This run uses the IHP SG13G2 PDK with a modified .lib file. The gates' delay, capacitance and power values were changed, so the results differ from those of the original IHP SG13G2. The other PDK files (.lef, .gds, wire RC) are unchanged.

`config.mk`:
```
export PLATFORM = ihp-sg13g2
export DESIGN_NAME = i2c_sync_fifo
export DESIGN_NICKNAME = d
export VERILOG_FILES = /design/src/rtl/i2c_pkg.sv /design/src/rtl/i2c_fifo_mem.sv /design/src/rtl/i2c_sync_fifo.sv
export SDC_FILE = /design/constraint.sdc
export NUM_CORES = 1
export LEC_CHECK = 0
export BUFFER_PORTS_ARGS = -buffer_cell sg13g2_buf_4
export CAP_MARGIN = 20
export CORE_MARGIN = 35
export CORE_UTILIZATION = 45
export CTS_CLUSTER_SIZE = 6
export DETAILED_ROUTE_END_ITERATION = 7
export LIB_FILES = /design/modified/sg13g2_stdcell_typ_1p20V_25C.lib
export PLACE_DENSITY = 0.75
export SLEW_MARGIN = 10
export SYNTH_ARGS = -nofsm -noshare
export SYNTH_HDL_FRONTEND = slang
export SYNTH_SLANG_ARGS = --single-unit
```
`constraint.sdc`:
```
create_clock -name clk -period 3.56 [get_ports clk]
set_input_delay 0.89 -clock clk [delete_from_list [all_inputs] [get_ports clk]]
set_output_delay 0.89 -clock clk [all_outputs]
set_load 0.005 [all_outputs]
```
`src/rtl/i2c_pkg.sv`:
```
// i2c_pkg: shared FIFO sizing and threshold defaults for the I2C controller
package i2c_pkg;
  localparam int FIFO_DATA_WIDTH = 8;
  localparam int FIFO_ADDR_WIDTH = 3;
  localparam int FIFO_AF_THRESH  = 6;
  localparam int FIFO_AE_THRESH  = 1;
endpackage

```
`src/rtl/i2c_fifo_mem.sv`:
```
// i2c_fifo_mem: simple dual-port RAM, one synchronous write port, one asynchronous read port
module i2c_fifo_mem
  import i2c_pkg::*;
#(
  parameter int DATA_WIDTH = FIFO_DATA_WIDTH,
  parameter int ADDR_WIDTH = FIFO_ADDR_WIDTH
) (
  input  logic                  clk,
  input  logic                  i_we,
  input  logic [ADDR_WIDTH-1:0] i_waddr,
  input  logic [DATA_WIDTH-1:0] i_wdata,
  input  logic [ADDR_WIDTH-1:0] i_raddr,
  output logic [DATA_WIDTH-1:0] o_rdata
);
  logic [DATA_WIDTH-1:0] r_mem [2**ADDR_WIDTH];
  // storage array, intentionally without reset
  always_ff @(posedge clk)
    if (i_we) r_mem[i_waddr] <= i_wdata;
  assign o_rdata = r_mem[i_raddr];
endmodule

```
`src/rtl/i2c_sync_fifo.sv`:
```
// i2c_sync_fifo: single-clock byte FIFO with fill level, thresholds, sticky errors and optional FWFT
module i2c_sync_fifo
  import i2c_pkg::*;
#(
  parameter int DATA_WIDTH = FIFO_DATA_WIDTH,
  parameter int ADDR_WIDTH = FIFO_ADDR_WIDTH,
  parameter int FWFT       = 0,
  parameter int AF_THRESH  = FIFO_AF_THRESH,
  parameter int AE_THRESH  = FIFO_AE_THRESH
) (
  input  logic                  clk,
  input  logic                  reset,
  input  logic                  clear,
  input  logic                  write_enable,
  input  logic [DATA_WIDTH-1:0] write_data,
  input  logic                  read_enable,
  output logic [DATA_WIDTH-1:0] read_data,
  output logic                  read_valid,
  output logic                  write_full,
  output logic                  read_empty,
  output logic                  almost_full,
  output logic                  almost_empty,
  output logic [ADDR_WIDTH:0]   fill_level,
  output logic                  overflow,
  output logic                  underflow
);
  localparam logic [ADDR_WIDTH:0] L_DEPTH = (ADDR_WIDTH+1)'(2**ADDR_WIDTH);
  localparam logic [ADDR_WIDTH:0] L_AF    = (ADDR_WIDTH+1)'(AF_THRESH);
  localparam logic [ADDR_WIDTH:0] L_AE    = (ADDR_WIDTH+1)'(AE_THRESH);
  logic [ADDR_WIDTH:0]   r_wr_ptr, r_rd_ptr, r_fill, w_wr_ptr_nxt, w_rd_ptr_nxt;
  logic [DATA_WIDTH-1:0] r_rdata, w_mem_q;
  logic                  r_rvalid, r_ovf, r_unf, w_full, w_empty, w_wr_acc, w_rd_acc;
  assign w_full       = r_fill == L_DEPTH;
  assign w_empty      = r_fill == '0;
  assign w_wr_acc     = !clear && write_enable && !w_full;
  assign w_rd_acc     = !clear && read_enable && !w_empty;
  assign w_wr_ptr_nxt = r_wr_ptr + (ADDR_WIDTH+1)'(w_wr_acc);
  assign w_rd_ptr_nxt = r_rd_ptr + (ADDR_WIDTH+1)'(w_rd_acc);
  i2c_fifo_mem #(.DATA_WIDTH(DATA_WIDTH), .ADDR_WIDTH(ADDR_WIDTH)) u_mem (
    .clk     (clk),
    .i_we    (w_wr_acc),
    .i_waddr (r_wr_ptr[ADDR_WIDTH-1:0]),
    .i_wdata (write_data),
    .i_raddr (r_rd_ptr[ADDR_WIDTH-1:0]),
    .o_rdata (w_mem_q)
  );
  // pointers and registered fill level; clear flushes without touching memory
  always_ff @(posedge clk or posedge reset)
    if (reset) begin
      r_wr_ptr <= '0;
      r_rd_ptr <= '0;
      r_fill   <= '0;
    end else if (clear) begin
      r_wr_ptr <= '0;
      r_rd_ptr <= '0;
      r_fill   <= '0;
    end else begin
      r_wr_ptr <= w_wr_ptr_nxt;
      r_rd_ptr <= w_rd_ptr_nxt;
      r_fill   <= w_wr_ptr_nxt - w_rd_ptr_nxt;
    end
  // sticky rejected-access flags, cleared only by clear or reset
  always_ff @(posedge clk or posedge reset)
    if (reset) begin
      r_ovf <= 1'b0;
      r_unf <= 1'b0;
    end else if (clear) begin
      r_ovf <= 1'b0;
      r_unf <= 1'b0;
    end else begin
      r_ovf <= r_ovf | (write_enable & w_full);
      r_unf <= r_unf | (read_enable & w_empty);
    end
  // registered read path; the data register survives clear, the valid pulse does not
  always_ff @(posedge clk or posedge reset)
    if (reset) begin
      r_rdata  <= '0;
      r_rvalid <= 1'b0;
    end else begin
      r_rvalid <= w_rd_acc;
      if (w_rd_acc) r_rdata <= w_mem_q;
    end
  assign read_data    = (FWFT != 0) ? (w_empty ? '0 : w_mem_q) : r_rdata;
  assign read_valid   = (FWFT != 0) ? !w_empty : r_rvalid;
  assign write_full   = w_full;
  assign read_empty   = w_empty;
  assign almost_full  = r_fill >= L_AF;
  assign almost_empty = r_fill <= L_AE;
  assign fill_level   = r_fill;
  assign overflow     = r_ovf;
  assign underflow    = r_unf;
endmodule

```
`ihp-sg13g2_excerpts/config.mk`:
```
# From ihp-sg13g2/config.mk (excerpt)
# The design's config.mk overrides what is set with ?=.
export DONT_USE_CELLS += \
sg13g2_lgcp_1 \
sg13g2_sighold \
sg13g2_slgcp_1 \
sg13g2_dfrbp_2
export IO_PLACER_V ?= Metal2
export IO_PLACER_H ?= Metal3
export MIN_ROUTING_LAYER    ?= Metal2
export MAX_ROUTING_LAYER    ?= Metal5
```
`ihp-sg13g2_excerpts/tech.lef`:
```
# From ihp-sg13g2/lef/sg13g2_tech.lef (excerpt)
LAYER Metal1
  TYPE ROUTING ;
  DIRECTION HORIZONTAL ;
  PITCH 0.42 ;
  WIDTH 0.16 ;
END Metal1
LAYER Metal2
  TYPE ROUTING ;
  DIRECTION VERTICAL ;
  PITCH 0.48 ;
  WIDTH 0.20 ;
END Metal2
LAYER Metal3
  TYPE ROUTING ;
  DIRECTION HORIZONTAL ;
  PITCH 0.42 ;
  WIDTH 0.20 ;
END Metal3
LAYER Metal4
  TYPE ROUTING ;
  DIRECTION VERTICAL ;
  PITCH 0.48 ;
  WIDTH 0.20 ;
END Metal4
LAYER Metal5
  TYPE ROUTING ;
  DIRECTION HORIZONTAL ;
  PITCH 0.42 ;
  WIDTH 0.20 ;
END Metal5
# From ihp-sg13g2/lef/sg13g2_stdcell.lef (excerpt)
SITE CoreSite
  CLASS CORE ;
  SIZE 0.48 BY 3.78 ;
END CoreSite
```
`ihp-sg13g2_excerpts/setRC.tcl`:
```
# From ihp-sg13g2/setRC.tcl (excerpt)
# kohm/um and pF/um, for estimates until the routed wires are extracted.
set_layer_rc -layer Metal2 -resistance 2.53519E-03 -capacitance 1.69121E-04
set_layer_rc -layer Metal3 -resistance 1.54329E-03 -capacitance 1.82832E-04
set_layer_rc -layer Metal4 -resistance 6.31424E-04 -capacitance 1.66454E-04
set_layer_rc -layer Metal5 -resistance 6.84051E-04 -capacitance 8.57431E-05
set_wire_rc -signal -resistance 2.07259E-03 -capacitance 1.73072E-04
set_wire_rc -clock -resistance 2.48603E-03 -capacitance 1.44812E-04
```
`ihp-sg13g2_excerpts/modified/cells.lib`:
```
/* Modified .lib (not the original IHP SG13G2 values) */
/* An excerpt, not the whole library; the values are the modified ones that the flow read. Cells:
   for some kinds of gate, the type with the most total area after synthesis (run 1). It also covers
   part of the worst setup path after layout (run 1). Delay tables are given for some arcs of that
   path, cut to the rows and columns near its slews and loads. Of an arc's conditions, only those
   that set its delay on the path are kept. The other tables are samples, cut to their first index
   points. Other cells, attributes and tables are omitted. */
/* /design/modified/sg13g2_stdcell_typ_1p20V_25C.lib (modified) */
library (sg13g2_stdcell_typ_1p20V_25C) {
  delay_model : table_lookup;
  capacitive_load_unit (1,pf);
  leakage_power_unit : "1pW";
  time_unit : "1ns";
  voltage_unit : "1V";
  nom_voltage : 1.2;
  power_lut_template (POWER_7x7ds1) {
    variable_1 : input_transition_time;
    variable_2 : total_output_net_capacitance;
  }
  lu_table_template (TIMING_DELAY_7x7ds1) {
    variable_1 : input_net_transition;
    variable_2 : total_output_net_capacitance;
  }
  power_lut_template (passive_POWER_7x1ds1) {
    variable_1 : input_transition_time;
  }
  cell (sg13g2_a21o_1) {
    area : 12.7008;
    pin (X) {
      direction : "output";
      function : "((A1*A2)+B1)";
      max_capacitance : 0.3;
      timing () {
        related_pin : "B1";
        timing_sense : positive_unate;
        timing_type : combinational;
        when : "(A1 * !A2)";
        cell_fall (TIMING_DELAY_7x7ds1) {
          index_1 ("0.0186, 0.0966");
          index_2 ("0.001, 0.0234");
          values ( \
            "0.10276, 0.176418", \
            "0.139707, 0.21379" \
          );
        }
      }
    }
    pin (A1) {
      direction : "input";
      capacitance : 0.00317957;
    }
    pin (A2) {
      direction : "input";
      capacitance : 0.00328459;
    }
    pin (B1) {
      direction : "input";
      capacitance : 0.00307901;
    }
  }
  cell (sg13g2_a21oi_1) {
    area : 9.072;
    cell_leakage_power : 65.2519;
    pin (Y) {
      direction : "output";
      function : "!((A1*A2)+B1)";
      max_capacitance : 0.3;
    }
    pin (A1) {
      direction : "input";
      capacitance : 0.00352629;
    }
    pin (A2) {
      direction : "input";
      capacitance : 0.0035679;
    }
    pin (B1) {
      direction : "input";
      capacitance : 0.0033676;
    }
  }
  cell (sg13g2_and4_1) {
    area : 14.5152;
    cell_leakage_power : 147.352;
    pin (X) {
      direction : "output";
      function : "(A*B*C*D)";
      max_capacitance : 0.3;
      timing () {
        related_pin : "A";
        timing_sense : positive_unate;
        timing_type : combinational;
        cell_rise (TIMING_DELAY_7x7ds1) {
          index_1 ("0.0186, 0.0966");
          index_2 ("0.001, 0.0234");
          values ( \
            "0.119472, 0.206483", \
            "0.151053, 0.238784" \
          );
        }
      }
    }
    pin (A) {
      direction : "input";
      capacitance : 0.00236977;
    }
    pin (B) {
      direction : "input";
      capacitance : 0.00249579;
    }
    pin (C) {
      direction : "input";
      capacitance : 0.00249119;
    }
    pin (D) {
      direction : "input";
      capacitance : 0.00249915;
    }
  }
  cell (sg13g2_buf_1) {
    area : 7.2576;
    cell_leakage_power : 69.4997;
    pin (X) {
      direction : "output";
      function : "A";
      max_capacitance : 0.3;
    }
    pin (A) {
      direction : "input";
      capacitance : 0.00242183;
    }
  }
  cell (sg13g2_buf_4) {
    area : 14.5152;
    pin (X) {
      direction : "output";
      function : "A";
      max_capacitance : 1.2;
      timing () {
        related_pin : "A";
        timing_sense : positive_unate;
        timing_type : combinational;
        cell_fall (TIMING_DELAY_7x7ds1) {
          index_1 ("0.0186, 0.0966, 0.174");
          index_2 ("0.001, 0.0936");
          values ( \
            "0.0443357, 0.0899187", \
            "0.07089, 0.117189", \
            "0.0884127, 0.136193" \
          );
        }
      }
    }
    pin (A) {
      direction : "input";
      capacitance : 0.0039613;
    }
  }
  cell (sg13g2_dfrbpq_1) {
    area : 48.9888;
    cell_leakage_power : 321.625;
    pin (Q) {
      direction : "output";
      function : "IQ";
      max_capacitance : 0.3;
      timing () {
        related_pin : "CLK";
        timing_sense : non_unate;
        timing_type : rising_edge;
        cell_rise (TIMING_DELAY_7x7ds1) {
          index_1 ("0.0186, 0.0966, 0.174");
          index_2 ("0.001, 0.0234, 0.039");
          values ( \
            "0.186011, 0.263652, 0.315198", \
            "0.230721, 0.309045, 0.360729", \
            "0.261267, 0.339448, 0.391118" \
          );
        }
      }
    }
    pin (CLK) {
      direction : "input";
      capacitance : 0.00216035;
      internal_power () {
        rise_power (passive_POWER_7x1ds1) {
          index_1 ("0.0186, 0.0966, 0.174");
          values ( \
            "0.00695948, 0.00671611, 0.00673275" \
          );
        }
      }
    }
    pin (D) {
      direction : "input";
      capacitance : 0.0011073;
    }
    pin (RESET_B) {
      direction : "input";
      capacitance : 0.00396759;
    }
    ff (IQ,IQN) {
      clear : "RESET_B'";
      clocked_on : "CLK";
      next_state : "D";
    }
  }
  cell (sg13g2_inv_1) {
    area : 5.4432;
    cell_leakage_power : 38.432;
    pin (Y) {
      direction : "output";
      function : "!(A)";
      max_capacitance : 0.3;
      timing () {
        related_pin : "A";
        timing_sense : negative_unate;
        timing_type : combinational;
        cell_rise (TIMING_DELAY_7x7ds1) {
          index_1 ("0.0186, 0.0966");
          index_2 ("0.001, 0.0234");
          values ( \
            "0.0152179, 0.0628237", \
            "0.0294767, 0.0942605" \
          );
        }
      }
    }
    pin (A) {
      direction : "input";
      capacitance : 0.00312552;
    }
  }
  cell (sg13g2_mux2_1) {
    area : 18.144;
    cell_leakage_power : 283.29;
    pin (X) {
      direction : "output";
      function : "(!S*A0)+(S*A1)";
      max_capacitance : 0.3;
      timing () {
        related_pin : "S";
        timing_sense : positive_unate;
        timing_type : combinational;
        when : "(!A0 * A1)";
        cell_fall (TIMING_DELAY_7x7ds1) {
          index_1 ("0.3294, 0.6408, 1.263");
          index_2 ("0.001, 0.0234");
          values ( \
            "0.227473, 0.310339", \
            "0.283483, 0.373989", \
            "0.357724, 0.461466" \
          );
        }
      }
      internal_power () {
        related_pin : "S";
        rise_power (POWER_7x7ds1) {
          index_1 ("0.0186, 0.0966");
          index_2 ("0.001, 0.0234");
          values ( \
            "0.00862293, 0.0089845", \
            "0.00853616, 0.00887939" \
          );
        }
      }
    }
    pin (A0) {
      direction : "input";
      capacitance : 0.00241908;
    }
    pin (A1) {
      direction : "input";
      capacitance : 0.00250961;
    }
    pin (S) {
      direction : "input";
      capacitance : 0.00439377;
    }
  }
  cell (sg13g2_nand2b_2) {
    area : 14.5152;
    pin (Y) {
      direction : "output";
      function : "!(!A_N*B)";
      max_capacitance : 0.6;
      timing () {
        related_pin : "A_N";
        timing_sense : positive_unate;
        timing_type : combinational;
        cell_fall (TIMING_DELAY_7x7ds1) {
          index_1 ("0.0186, 0.0966, 0.174");
          index_2 ("0.001, 0.0468");
          values ( \
            "0.108636, 0.242821", \
            "0.157879, 0.292354", \
            "0.191615, 0.327745" \
          );
        }
      }
    }
    pin (A_N) {
      direction : "input";
      capacitance : 0.00222168;
    }
    pin (B) {
      direction : "input";
      capacitance : 0.00567182;
    }
  }
  cell (sg13g2_nand3_1) {
    area : 9.072;
    cell_leakage_power : 58.4138;
    pin (Y) {
      direction : "output";
      function : "!(A*B*C)";
      max_capacitance : 0.3;
      timing () {
        related_pin : "C";
        timing_sense : negative_unate;
        timing_type : combinational;
        cell_fall (TIMING_DELAY_7x7ds1) {
          index_1 ("0.0966, 0.174, 0.3294, 0.6408");
          index_2 ("0.0234, 0.039, 0.0648");
          values ( \
            "0.288654, 0.409176, 0.607756", \
            "0.322736, 0.444846, 0.643867", \
            "0.381103, 0.510248, 0.713576", \
            "0.477777, 0.622333, 0.841261" \
          );
        }
      }
    }
    pin (A) {
      direction : "input";
      capacitance : 0.00290857;
    }
    pin (B) {
      direction : "input";
      capacitance : 0.00303958;
    }
    pin (C) {
      direction : "input";
      capacitance : 0.00300896;
    }
  }
  cell (sg13g2_nor2_1) {
    area : 7.2576;
    cell_leakage_power : 45.6079;
    pin (Y) {
      direction : "output";
      function : "!(A+B)";
      max_capacitance : 0.3;
      timing () {
        related_pin : "B";
        timing_sense : negative_unate;
        timing_type : combinational;
        cell_rise (TIMING_DELAY_7x7ds1) {
          index_1 ("0.0186, 0.0966");
          index_2 ("0.001, 0.0234");
          values ( \
            "0.0350893, 0.166205", \
            "0.0577351, 0.201156" \
          );
        }
      }
      internal_power () {
        related_pin : "B";
        rise_power (POWER_7x7ds1) {
          index_1 ("0.0186, 0.0966");
          index_2 ("0.001, 0.0234, 0.039");
          values ( \
            "0.00203968, 0.00242118, 0.00242347", \
            "0.00196351, 0.00218989, 0.00222233" \
          );
        }
      }
    }
    pin (A) {
      direction : "input";
      capacitance : 0.00261498;
    }
    pin (B) {
      direction : "input";
      capacitance : 0.00251039;
    }
  }
  cell (sg13g2_o21ai_1) {
    area : 9.072;
    cell_leakage_power : 79.7832;
    pin (Y) {
      direction : "output";
      function : "!((A1+A2)*B1)";
      max_capacitance : 0.3;
      timing () {
        related_pin : "A1";
        timing_sense : negative_unate;
        timing_type : combinational;
        cell_rise (TIMING_DELAY_7x7ds1) {
          index_1 ("0.0186, 0.0966");
          index_2 ("0.001, 0.0234, 0.039");
          values ( \
            "0.0461206, 0.154303, 0.228379", \
            "0.0657903, 0.176662, 0.250934" \
          );
        }
      }
    }
    pin (A1) {
      direction : "input";
      capacitance : 0.0034727;
    }
    pin (A2) {
      direction : "input";
      capacitance : 0.00344082;
    }
    pin (B1) {
      direction : "input";
      capacitance : 0.00330592;
    }
  }
  cell (sg13g2_or2_1) {
    area : 9.072;
    cell_leakage_power : 118.342;
    pin (X) {
      direction : "output";
      function : "(A+B)";
      max_capacitance : 0.3;
      timing () {
        related_pin : "A";
        timing_sense : positive_unate;
        timing_type : combinational;
        cell_rise (TIMING_DELAY_7x7ds1) {
          index_1 ("0.0186, 0.0966, 0.174");
          index_2 ("0.001, 0.0234");
          values ( \
            "0.065949, 0.143139", \
            "0.109431, 0.187233", \
            "0.137471, 0.216291" \
          );
        }
      }
    }
    pin (A) {
      direction : "input";
      capacitance : 0.00202437;
    }
    pin (B) {
      direction : "input";
      capacitance : 0.00188364;
    }
  }
  cell (sg13g2_tiehi) {
    area : 7.2576;
    cell_leakage_power : 33.6783;
    pin (L_HI) {
      direction : "output";
      function : "1";
    }
  }
  cell (sg13g2_xnor2_1) {
    area : 14.5152;
    cell_leakage_power : 149.971;
    pin (Y) {
      direction : "output";
      function : "!(A^B)";
      max_capacitance : 0.3;
      timing () {
        related_pin : "A";
        timing_sense : non_unate;
        timing_type : combinational;
        cell_rise (TIMING_DELAY_7x7ds1) {
          index_1 ("0.0186, 0.0966, 0.174");
          index_2 ("0.001, 0.0234, 0.039");
          values ( \
            "0.0511323, 0.17523, 0.259766", \
            "0.0770215, 0.205468, 0.290346", \
            "0.0931044, 0.231585, 0.317196" \
          );
        }
      }
    }
    pin (A) {
      direction : "input";
      capacitance : 0.00663371;
    }
    pin (B) {
      direction : "input";
      capacitance : 0.00600421;
    }
  }
}
```
The following results are with the modified .lib, not the original.
Cells and area after synthesis (run 1), for the excerpt's cell types
{ "synth_cell_usage": {"columns": ["lib_cell", "count", "area_um2"], "rows": [
  ["dfrbpq_1", 87, 4262.0],
  ["mux2_1", 66, 1197.5],
  ["nor2_1", 31, 225.0],
  ["a21oi_1", 22, 199.6],
  ["xnor2_1", 9, 130.6],
  ["buf_1", 16, 116.1],
  ["nand3_1", 6, 54.4],
  ["a21o_1", 4, 50.8],
  ["o21ai_1", 5, 45.4],
  ["inv_1", 7, 38.1],
  ["or2_1", 2, 18.1],
  ["and4_1", 1, 14.5],
  ["nand2b_2", 1, 14.5],
  ["tiehi", 1, 7.3],
  ["other types (17)", 58, 1074.1],
  ["total", 316, 7448.1]
]} }

Cell delays on the worst setup path of the routed design (run 1)
With extracted wires. A load is pins plus wire; the timer also models wire resistance, so a delay can differ from the table's value at that load.
{ "layout_launch": {"path_kind": "in2reg", "input_arrival_ns": 0.8900} }
{ "layout_path_arcs": {"columns": ["lib_cell", "arc", "edge_in_out", "wire_delay_in_ns", "input_slew_ns", "fanout", "load_cap_pF", "arc_delay_ns", "out_arrival_ns"], "rows": [
  ["buf_4", "A->X", "fall->fall", 0.0001, 0.0002, 2, 0.0078, 0.0414, 0.9315],
  ["nand2b_2", "A_N->Y", "fall->fall", 0.0000, 0.0146, 2, 0.0129, 0.1409, 1.0725],
  ["a21o_1", "B1->X", "fall->fall", 0.0001, 0.0667, 4, 0.0168, 0.1774, 1.2500],
  ["nor2_1", "B->Y", "fall->rise", 0.0002, 0.0774, 4, 0.0205, 0.1745, 1.4247],
  ["nand3_1", "C->Y", "rise->fall", 0.0003, 0.1847, 8, 0.0552, 0.5739, 1.9989],
  ["mux2_1", "S->X", "fall->fall", 0.0004, 0.6005, 1, 0.0032, 0.2851, 2.2843]
]} }
{ "layout_capture": {"arrival_ns": 2.2844, "required_time_ns": 3.6428, "path_slack_ns": 1.3585} }

The following results are with the modified .lib, not the original.
==> results of run 1 <==
==> per-layer routing <==
metal   wire (um)  part of all wire [%]  global-route usage, %  vias to the layer above
Metal5          0                     0                      0                        -
Metal4        147                   1.2                      0                        0
Metal3       5950                    48                   7.56                       30
Metal2       6250                    51                   9.90                     1195
Metal1          -                     -                      -                     1394
==> power groups by stage <==
stage               registers [mW]  clock network, mW  logic (mW)
finish                        1.02              0.556       0.318
global route                  1.04              0.608       0.354
CTS                           1.03              0.571       0.323
detailed placement            1.03                  0       0.321
global placement              1.03                  0       0.314
floorplan                     1.01                  0       0.192
==> cells in the final DEF, fill, tap and decap left out <==
master	netlist	routed
a21o_1	4	4
a21oi_1	22	22
a21oi_2	1	1
a221oi_1	1	1
and2_1	1	1
and2_2	1	1
and3_1	1	1
and4_1	1	1
buf_1	16	31
buf_4	0	32
buf_8	0	16
dfrbpq_1	87	87
inv_1	7	7
mux2_1	66	66
mux4_1	16	16
nand2_1	6	6
nand2b_1	1	1
nand2b_2	1	1
nand3_1	6	6
nand4_1	1	1
nor2_1	31	31
nor2b_1	10	10
nor3_1	7	7
nor3_2	3	3
nor4_1	1	1
nor4_2	2	2
o21ai_1	5	5
or2_1	2	2
or4_1	1	1
tiehi	1	64
xnor2_1	9	9
xor2_1	4	4
==> state kept, by name, summed over array words and instances (netlist names) <==
register / cells
read_valid: 1
read_data: 8
u_mem.r_mem: 64
underflow: 1
overflow: 1
r_wr_ptr: 4
r_rd_ptr: 4
fill_level: 4
==> stage by stage <==
stage	hold slack, ns	instance area [sq um]	utilization (%)	total power, mW
6_report	0.339	8850	55.3	1.90
5_1_grt	0.363	8850	55.3	2.00
4_1_cts	0.342	8850	55.3	1.92
3_5_place_dp	0.334	8390	52.5	1.35
3_3_place_gp	0.327	8390	52.5	1.34
2_1_floorplan	0.313	7910	-	1.20
==> worst max-delay path, delay by kind of cell <==
family / cells / cell delay (ns)
mux: 1 / 0.29
buf+inv: 1 / 0.04
compound gates: 1 / 0.18
simple gates: 3 / 0.88
==> worst max-delay path by stage <==
stage	slack, ns	startpoint	end	depth (start not counted)
2_1_floorplan	1.50	clear	fill_level[3]$_DFF_PP0_	7
4_1_cts	1.37	clear	u_mem.r_mem[1][7]$_DFFE_PP_	6
3_3_place_gp	1.17	clear	u_mem.r_mem[5][4]$_DFFE_PP_	6
3_5_place_dp	1.14	clear	u_mem.r_mem[1][6]$_DFFE_PP_	6
6_report	1.36	clear	u_mem.r_mem[5][7]$_DFFE_PP_	6
5_1_grt	1.28	clear	u_mem.r_mem[5][7]$_DFFE_PP_	6
==> logic make-up after synthesis <==
family | after synthesis | synth area share [%]
compound gates | 33 | 4.36
buf+inv | 24 | 2.19
flops | 87 | 57.2
other cells | 1 | 0.0974
xor+xnor | 13 | 2.53
mux | 82 | 24.3
simple gates | 76 | 9.33
==> cell type report <==
class | count | area [sq um] | area share, %
flip-flops and latches | 87 | 4260 | 48.2
inverters | 7 | 38.1 | 0.431
repair buffers | 53 | 610 | 6.89
tie cells | 64 | 464 | 5.25
multi-input cells | 204 | 3020 | 34.1
clock buffers | 26 | 457 | 5.17
==> results.cfg, run 1 <==
[setup_path]
end_kind = flop
worstPathMaxFanout = 8
critical_path_class = in2reg
reg2reg_to = u_mem.r_mem[5][7]$_DFFE_PP_
crit-reg2reg-launch = fill_level[3]$_DFF_PP0_
slowest_delay_ns = 0.57
cp_data_arrival_time_ns = 2.28
reg2reg_setup_slack_ns = 1.81
required_ns = 3.64
crit_chain = buf_4, nand2b_2, a21o_1, nor2_1, nand3_1, mux2_1
critical-path-slowest-cell = nand3_1
cp-start-kind = input pin
worstRegToRegCells = 5

[clocking]
path_clk_slew_ns = 0.02
htree_levels = 4
insertion_delay_ns = 0.23
cts_tree = done
cts_buffers = 17
root_buffer = buf_4
cts_resized = 0
cts_sinks = 87
cts_setup_buffers = 0
cts.path.max_buffers = 2
hold_buffers = 0

[power]
swShare_pct = 21.8
internal_power_mw = 1.48
seqPwrFrac_pct = 53.9
power.density_mw_per_mm2 = 214
p_comb_share_pct = 16.8
pwr-share-clk_pct = 29.3
p_leak_nw = 307
p_switching_mw = 0.413
ir_drop_mv = 1.56

[route]
antenna_left = 0
drt_wl_total_mm = 12.3
drc_errors = 0
wl_per_cell_um = 28.0
vias_per_cell = 5.94
dr.pass1.iters = 4
dr.first_iter.drc_count = 67
vias = 2619

[grt]
antenna_found_initial = 0
grt_overflow = 0
grt_pass1_vias = 2871
grt_pass1_wl_mm = 19.3
grt_usage_pct = 4.31
grt_max_degree = 17

[synthesis]
yosysMostFrequentCell = dfrbpq_1
synthesis.area_sq_mm = 0.00745
synth_ff_type = dfrbpq_1
syn_area_per_cell_sq_um = 23.6
synth_top_cell_by_area = dfrbpq_1
synth.distinct_cells = 31
syn_inst = 316
ys_seq_area_share_pct = 57.2
synth_top_area_share_pct = 57.2
synth_common_cells = dfrbpq_1, mux2_1, nor2_1, a21oi_1
ys_ff_latch = 87
synthTopCellsByArea = dfrbpq_1, mux2_1, mux4_1
synth_warnings = 1

[floorplan]
tapCellCount = 0
die_area_sq_mm = 0.0395
die_x_um = 199
row_count = 33
fp.dieH_um = 199
coreArea_sq_mm = 0.0160
io_pins = 32
start_util_pct = 46.6

[sta]
worstMarginPinSlew_ns = 0.650
period_share_pct = 61.8
drv_fanout = 1
setup_ws_ns = 1.36
clock.fmax_mhz = 454
rsz0062_at_grt = false
drv_slew = 0
relSlewSlack_pct = 74.1
hold_viol_final = 0
finClkSkew_ns = 0.00300
final-setup-viol-count = 0
setup-tns-final_ns = 0
fin_crit_ns = 2.20

[min_path]
hp-start = overflow$_DFF_PP0_
hold_class = reg2reg
whs_path_depth = 2
holdPathEnd = overflow$_DFF_PP0_

[outcome]
violations = fanout limit
status = finished with violations

[finish]
diodes = 0
fin_nets = 447
drive_gt1_share_pct = 12.7
fillCellCount = 817
syn2layout_area_growth_pct = 18.8
fin_cells = 441

[placement]
port-buffer-count = 31
dp.cells = 415
place_ws_ns = 1.14
place_congestion = 0.492
dpl.hpwl_mm = 9.16

[flow_run]
maxCapViolCount = 0
Note: power is estimated with default switching activity, not from simulation.
==> run 2: changes to the inputs <==
- ABC_AREA: not set -> 1
- PLACE_DENSITY: 0.75 -> 0.77
- clock period: 3.56 -> 1.8 ns (I/O delays scaled with it)
The following results are with the modified .lib, not the original.
==> results.cfg, run 2 <==
[clocking]
cts_buffers = 17
hold_buffers = 0
insertion_delay_ns = 0.23
htree_levels = 4
cts_sinks = 87
cts_resized = 0
cts_setup_buffers = 0
cts.path.max_buffers = 2
path_clk_slew_ns = 0.02
root_buffer = buf_4
cts_tree = done

[setup_path]
reg2reg_setup_slack_ns = 0.45
end_kind = flop
critical_path_class = reg2reg
setup.worst_path.start = fill_level[1]$_DFF_PP0_
setup.worst_path.end = fill_level[3]$_DFF_PP0_
cp-start-kind = flop
cp_data_arrival_time_ns = 1.44
crit-reg2reg-launch = fill_level[1]$_DFF_PP0_
worstRegToRegCells = 13
required_ns = 1.89
reg2reg_to = fill_level[3]$_DFF_PP0_
worstPathMaxFanout = 6

[sta]
hold_viol_final = 0
fin_crit_ns = 1.35
final-setup-viol-count = 0
clock.fmax_mhz = 743
worstMarginPinSlew_ns = 0.315
drv_fanout = 1
relSlewSlack_pct = 87.4
rsz0062_at_grt = false
period_share_pct = 74.8
drv_slew = 0
finClkSkew_ns = 0.00273
setup-tns-final_ns = 0

[power]
ir_drop_mv = 5.66
power.density_mw_per_mm2 = 416
p_leak_nw = 285
power_mw = 3.69

[synthesis]
ys_seq_area_share_pct = 57.9
synth_warnings = 1
syn_area_per_cell_sq_um = 15.5
synthTopCellsByArea = dfrbpq_1, o21ai_1, a21oi_1
yosysMostFrequentCell = o21ai_1
synth_top_area_share_pct = 57.9
synth_ff_type = dfrbpq_1
synth_common_cells = o21ai_1, dfrbpq_1, inv_1, nand2_1, nor2_1
synthesis.area_sq_mm = 0.00736
synth.distinct_cells = 19
syn_inst = 474
synth_top_cell_by_area = dfrbpq_1
ys_ff_latch = 87

[route]
drc_errors = 0
dr.first_iter.drc_count = 142
vias_per_cell = 5.62
antenna_left = 0
wl_per_cell_um = 21.8
vias = 3453
drt_wl_total_mm = 13.4
dr.pass1.iters = 4

[grt]
grt_overflow = 0
antenna_found_initial = 0
grt_max_degree = 17
grt_usage_pct = 4.71
grt_pass1_wl_mm = 21.3
grt_pass1_vias = 3394

[finish]
final_cell_mix = o21ai_1, dfrbpq_1, inv_1
fin_nets = 620
multi_input_area_sq_mm = 0.00258
syn2layout_area_growth_pct = 20.5
regMostFlops = u_mem.r_mem
fillCellCount = 883
final_common_cell = o21ai_1
final_cell_area_sq_mm = 0.00887
utilization_pct = 55.7
regArea_sq_mm = 0.00426
drive_gt1_share_pct = 8.63
diodes = 0
largest_reg_flops = 64

[floorplan]
die_area_sq_mm = 0.0392
die_x_um = 198
tapCellCount = 0
start_util_pct = 46.2
coreArea_sq_mm = 0.0159
fp.dieH_um = 198
io_pins = 32
row_count = 33

[outcome]
violations = fanout limit
status = finished with violations

[placement]
place_congestion = 0.505
port-buffer-count = 31
placedInstanceArea_sq_mm = 0.00841
dpl.hpwl_mm = 10.5

[min_path]
hold_class = reg2reg
hp-start = underflow$_DFF_PP0_

[flow_run]
maxCapViolCount = 0
-- run 2: cell types whose count changed in the layout (fill, tap and decap cells not counted), moves of 3 or more --
cell	before	now
o21ai_1	5	107
nor2_1	31	55
xor2_1	4	1
nand3_1	6	0
buf_1	31	47
inv_1	7	66
mux2_1	66	0
nor2b_1	10	3
a21o_1	4	1
a21oi_1	22	50
nand2_1	6	59
mux4_1	16	0
nor3_1	7	10
-- run 2: power by group --
group / internal, mW / switching (mW) / total [mW]
clock network: 0.656 / 0.448 / 1.10
registers: 1.90 / 0.127 / 2.03
logic: 0.245 / 0.312 / 0.557
total: 2.80 / 0.887 / 3.69
-- run 2: through the flow --
step | cells | hold WS, ns | setup WS (ns)
5_1_grt | 614 | 0.327 | 0.301
4_1_cts | 614 | 0.312 | 0.483
3_3_place_gp | 588 | 0.299 | 0.295
2_1_floorplan | 537 | 0.287 | 0.319
3_5_place_dp | 588 | 0.303 | 0.254
6_report | 614 | 0.310 | 0.454
-- run 2: logic make-up (layout without fill, tap and decap cells) --
group / Yosys count / count (layout) / share of synthesized area, %
AO/OA/AOI/OAI: 158 / 158 / 19.5
flip-flops: 87 / 87 / 57.9
XOR/XNOR: 9 / 9 / 1.77
AND/OR/NAND/NOR: 133 / 133 / 13.8
other: 1 / 64 / 0.0986
buffers and inverters: 86 / 163 / 6.95
-- run 2: how the worst min path moves through the flow --
stage / endpoint / slack, ns / cells past startpoint
2_1_floorplan: u_mem.r_mem[5][6]$_DFFE_PP_ / 0.29 / 2
3_3_place_gp: underflow$_DFF_PP0_ / 0.30 / 2
3_5_place_dp: u_mem.r_mem[5][1]$_DFFE_PP_ / 0.30 / 2
4_1_cts: u_mem.r_mem[5][1]$_DFFE_PP_ / 0.31 / 2
5_1_grt: u_mem.r_mem[5][2]$_DFFE_PP_ / 0.33 / 2
6_report: underflow$_DFF_PP0_ / 0.31 / 2
-- run 2: worst max-delay path, cell delays in order, from the launching register on --
cell,delay [ns]
dfrbpq_1,0.24
nor2_1,0.07
inv_1,0.06
o21ai_1,0.15
buf_1,0.12
nor2b_1,0.06
xnor2_1,0.10
nand2_1,0.12
o21ai_1,0.04
inv_1,0.05
o21ai_1,0.08
inv_1,0.03
nor2_1,0.05
nor2_1,0.03
-- run 2: area by class of cell --
cell class	count	area share, %
flip-flops and latches	87	48.1
tie cells	64	5.24
multi-input cells	300	29.1
inverters	66	4.05
clock buffers	26	5.16
repair buffers	71	8.39
-- run 2: layer usage --
layer,vias up,track usage [%],wire [um]
Metal1,1815,-,-
Metal4,0,0.0889,530
Metal2,1557,11.8,7070
Metal3,81,7.45,5760
Metal5,-,0,0
==> run 3: changes to the inputs <==
- ABC_AREA: 1 -> 0
- PLACE_DENSITY: 0.77 -> 0.75
- clock period: 1.8 -> 1.3 ns (I/O delays scaled with it)
The following results are with the modified .lib, not the original.
==> results.cfg, run 3 (same netlist as run 1, synthesis figures left out) <==
[grt]
antenna_found_initial = 0
grt_pass1_wl_mm = 20.5
grt_overflow = 0
grt_usage_pct = 4.57
grt_max_degree = 17
grt_pass1_vias = 3084

[sta]
worstMarginPinSlew_ns = 0.205
hold_ws_ns = 0.277
clock.fmax_mhz = 749
period_share_pct = 103
drv_slew = 0
hold_viol_final = 0
final-setup-viol-count = 1
rsz0062_at_grt = true
fin_crit_ns = 1.34
drv_fanout = 1
finClkSkew_ns = 0.00734
setup-tns-final_ns = -0.0355
setup_ws_ns = -0.0355
relSlewSlack_pct = 91.8

[clocking]
htree_levels = 4
cts_buffers = 17
cts_tree = done
hold_buffers = 0
path_clk_slew_ns = 0.02
cts_sinks = 87
root_buffer = buf_4
insertion_delay_ns = 0.23
cts.path.max_buffers = 2

[route]
vias = 2852
vias_per_cell = 5.68
dr.first_iter.drc_count = 111
drt_wl_total_mm = 13.1
dr.pass1.iters = 4
antenna_left = 0
wl_per_cell_um = 26.2
drc_errors = 0

[outcome]
violations = fanout limit, setup timing
status = finished with violations

[setup_path]
critical_path_class = reg2reg
end_kind = flop
cp_data_arrival_time_ns = 1.43
required_ns = 1.39
worstRegToRegCells = 9
cp-start-kind = flop
worstPathMaxFanout = 3

[finish]
drive_gt1_share_pct = 18.7
final_common_cell = dfrbpq_1
fillCellCount = 804
syn2layout_area_growth_pct = 27.2
final_cell_mix = dfrbpq_1, mux2_1, buf_1
fin_nets = 508
multi_input_area_sq_mm = 0.00305
regMostFlops = u_mem.r_mem
largest_reg_flops = 64
diodes = 0
regArea_sq_mm = 0.00427

[power]
power.density_mw_per_mm2 = 559
ir_drop_mv = 5.87
p_leak_nw = 290

[floorplan]
coreArea_sq_mm = 0.0160
tapCellCount = 0
fp.dieH_um = 199
die_x_um = 199
start_util_pct = 46.6
die_area_sq_mm = 0.0395
io_pins = 32
row_count = 33

[placement]
place_congestion = 0.519
port-buffer-count = 31
dpl.hpwl_mm = 10.3

[flow_run]
maxCapViolCount = 0

[min_path]
whs_path_depth = 3
hold_class = in2reg
run 3: cell count changes in the layout (fill, tap and decap cells not counted), moves of 26 or more:
cell,before,now
inv_1,66,6
nand2_1,59,5
mux2_1,0,66
a21oi_1,50,19
o21ai_1,107,5
nor2_1,55,29
run 3: metrics by stage:
step	area (sq um)	instances	utilization, %	power, mW	worst slack, ns
5_1_grt	9470	502	59.3	5.59	-0.114
3_3_place_gp	8870	467	55.5	3.72	-0.171
2_1_floorplan	7910	379	-	3.28	-0.195
6_report	9470	502	59.3	5.30	-0.0355
4_1_cts	9380	498	58.7	5.35	-0.0191
3_5_place_dp	8870	467	55.5	3.77	-0.180
run 3: cell type report:
class	instances	share of cell area (%)
clock buffers	26	4.83
multi-input cells	204	32.2
flip-flops and latches	87	45.1
inverters	7	0.421
tie cells	64	4.90
repair buffers	114	12.5
run 3: path summary, 6_finish.rpt:
kind | to | startpoint | slack [ns]
min in group asynchronous | read_valid$_DFF_PP0_ | reset | 0.33
max | fill_level[3]$_DFF_PP0_ | fill_level[3]$_DFF_PP0_ | -0.04
max in group asynchronous | r_rd_ptr[2]$_DFF_PP0_ | reset | 0.77
min | underflow$_DFF_PP0_ | read_enable | 0.28
min reg2reg | underflow$_DFF_PP0_ | underflow$_DFF_PP0_ | 0.33
max reg2reg | fill_level[3]$_DFF_PP0_ | fill_level[3]$_DFF_PP0_ | -0.04
run 3: timing repair:
action | in CTS | in global routing
pin swaps | 7 | 8
setup buffers | 5 | 4
setup endpoints to repair | 25 | 37
gates resized for setup | 5 | 15
run 3: report_power, final:
part / switching [mW] / total (mW) / internal, mW
clock: 0.621 / 1.53 / 0.907
combinational: 0.417 / 0.979 / 0.562
sequential: 0.142 / 2.79 / 2.65
run 3: worst max-delay path, cell delays in order (launching register included):
cell and delay [ns]:
dfrbpq_2 0.22, nor2b_1 0.07, buf_2 0.05, a21oi_2 0.10, buf_2 0.09, nand3_1 0.16, xor2_1 0.16, xnor2_1 0.12
nor2b_1 0.11, mux2_1 0.11
run 3: metal layers:
layer,track usage (%),routed length (um),vias up
Metal5,0,0,-
Metal4,0.0111,294,0
Metal3,7.67,5930,56
Metal2,10.9,6900,1280
Metal1,-,-,1516
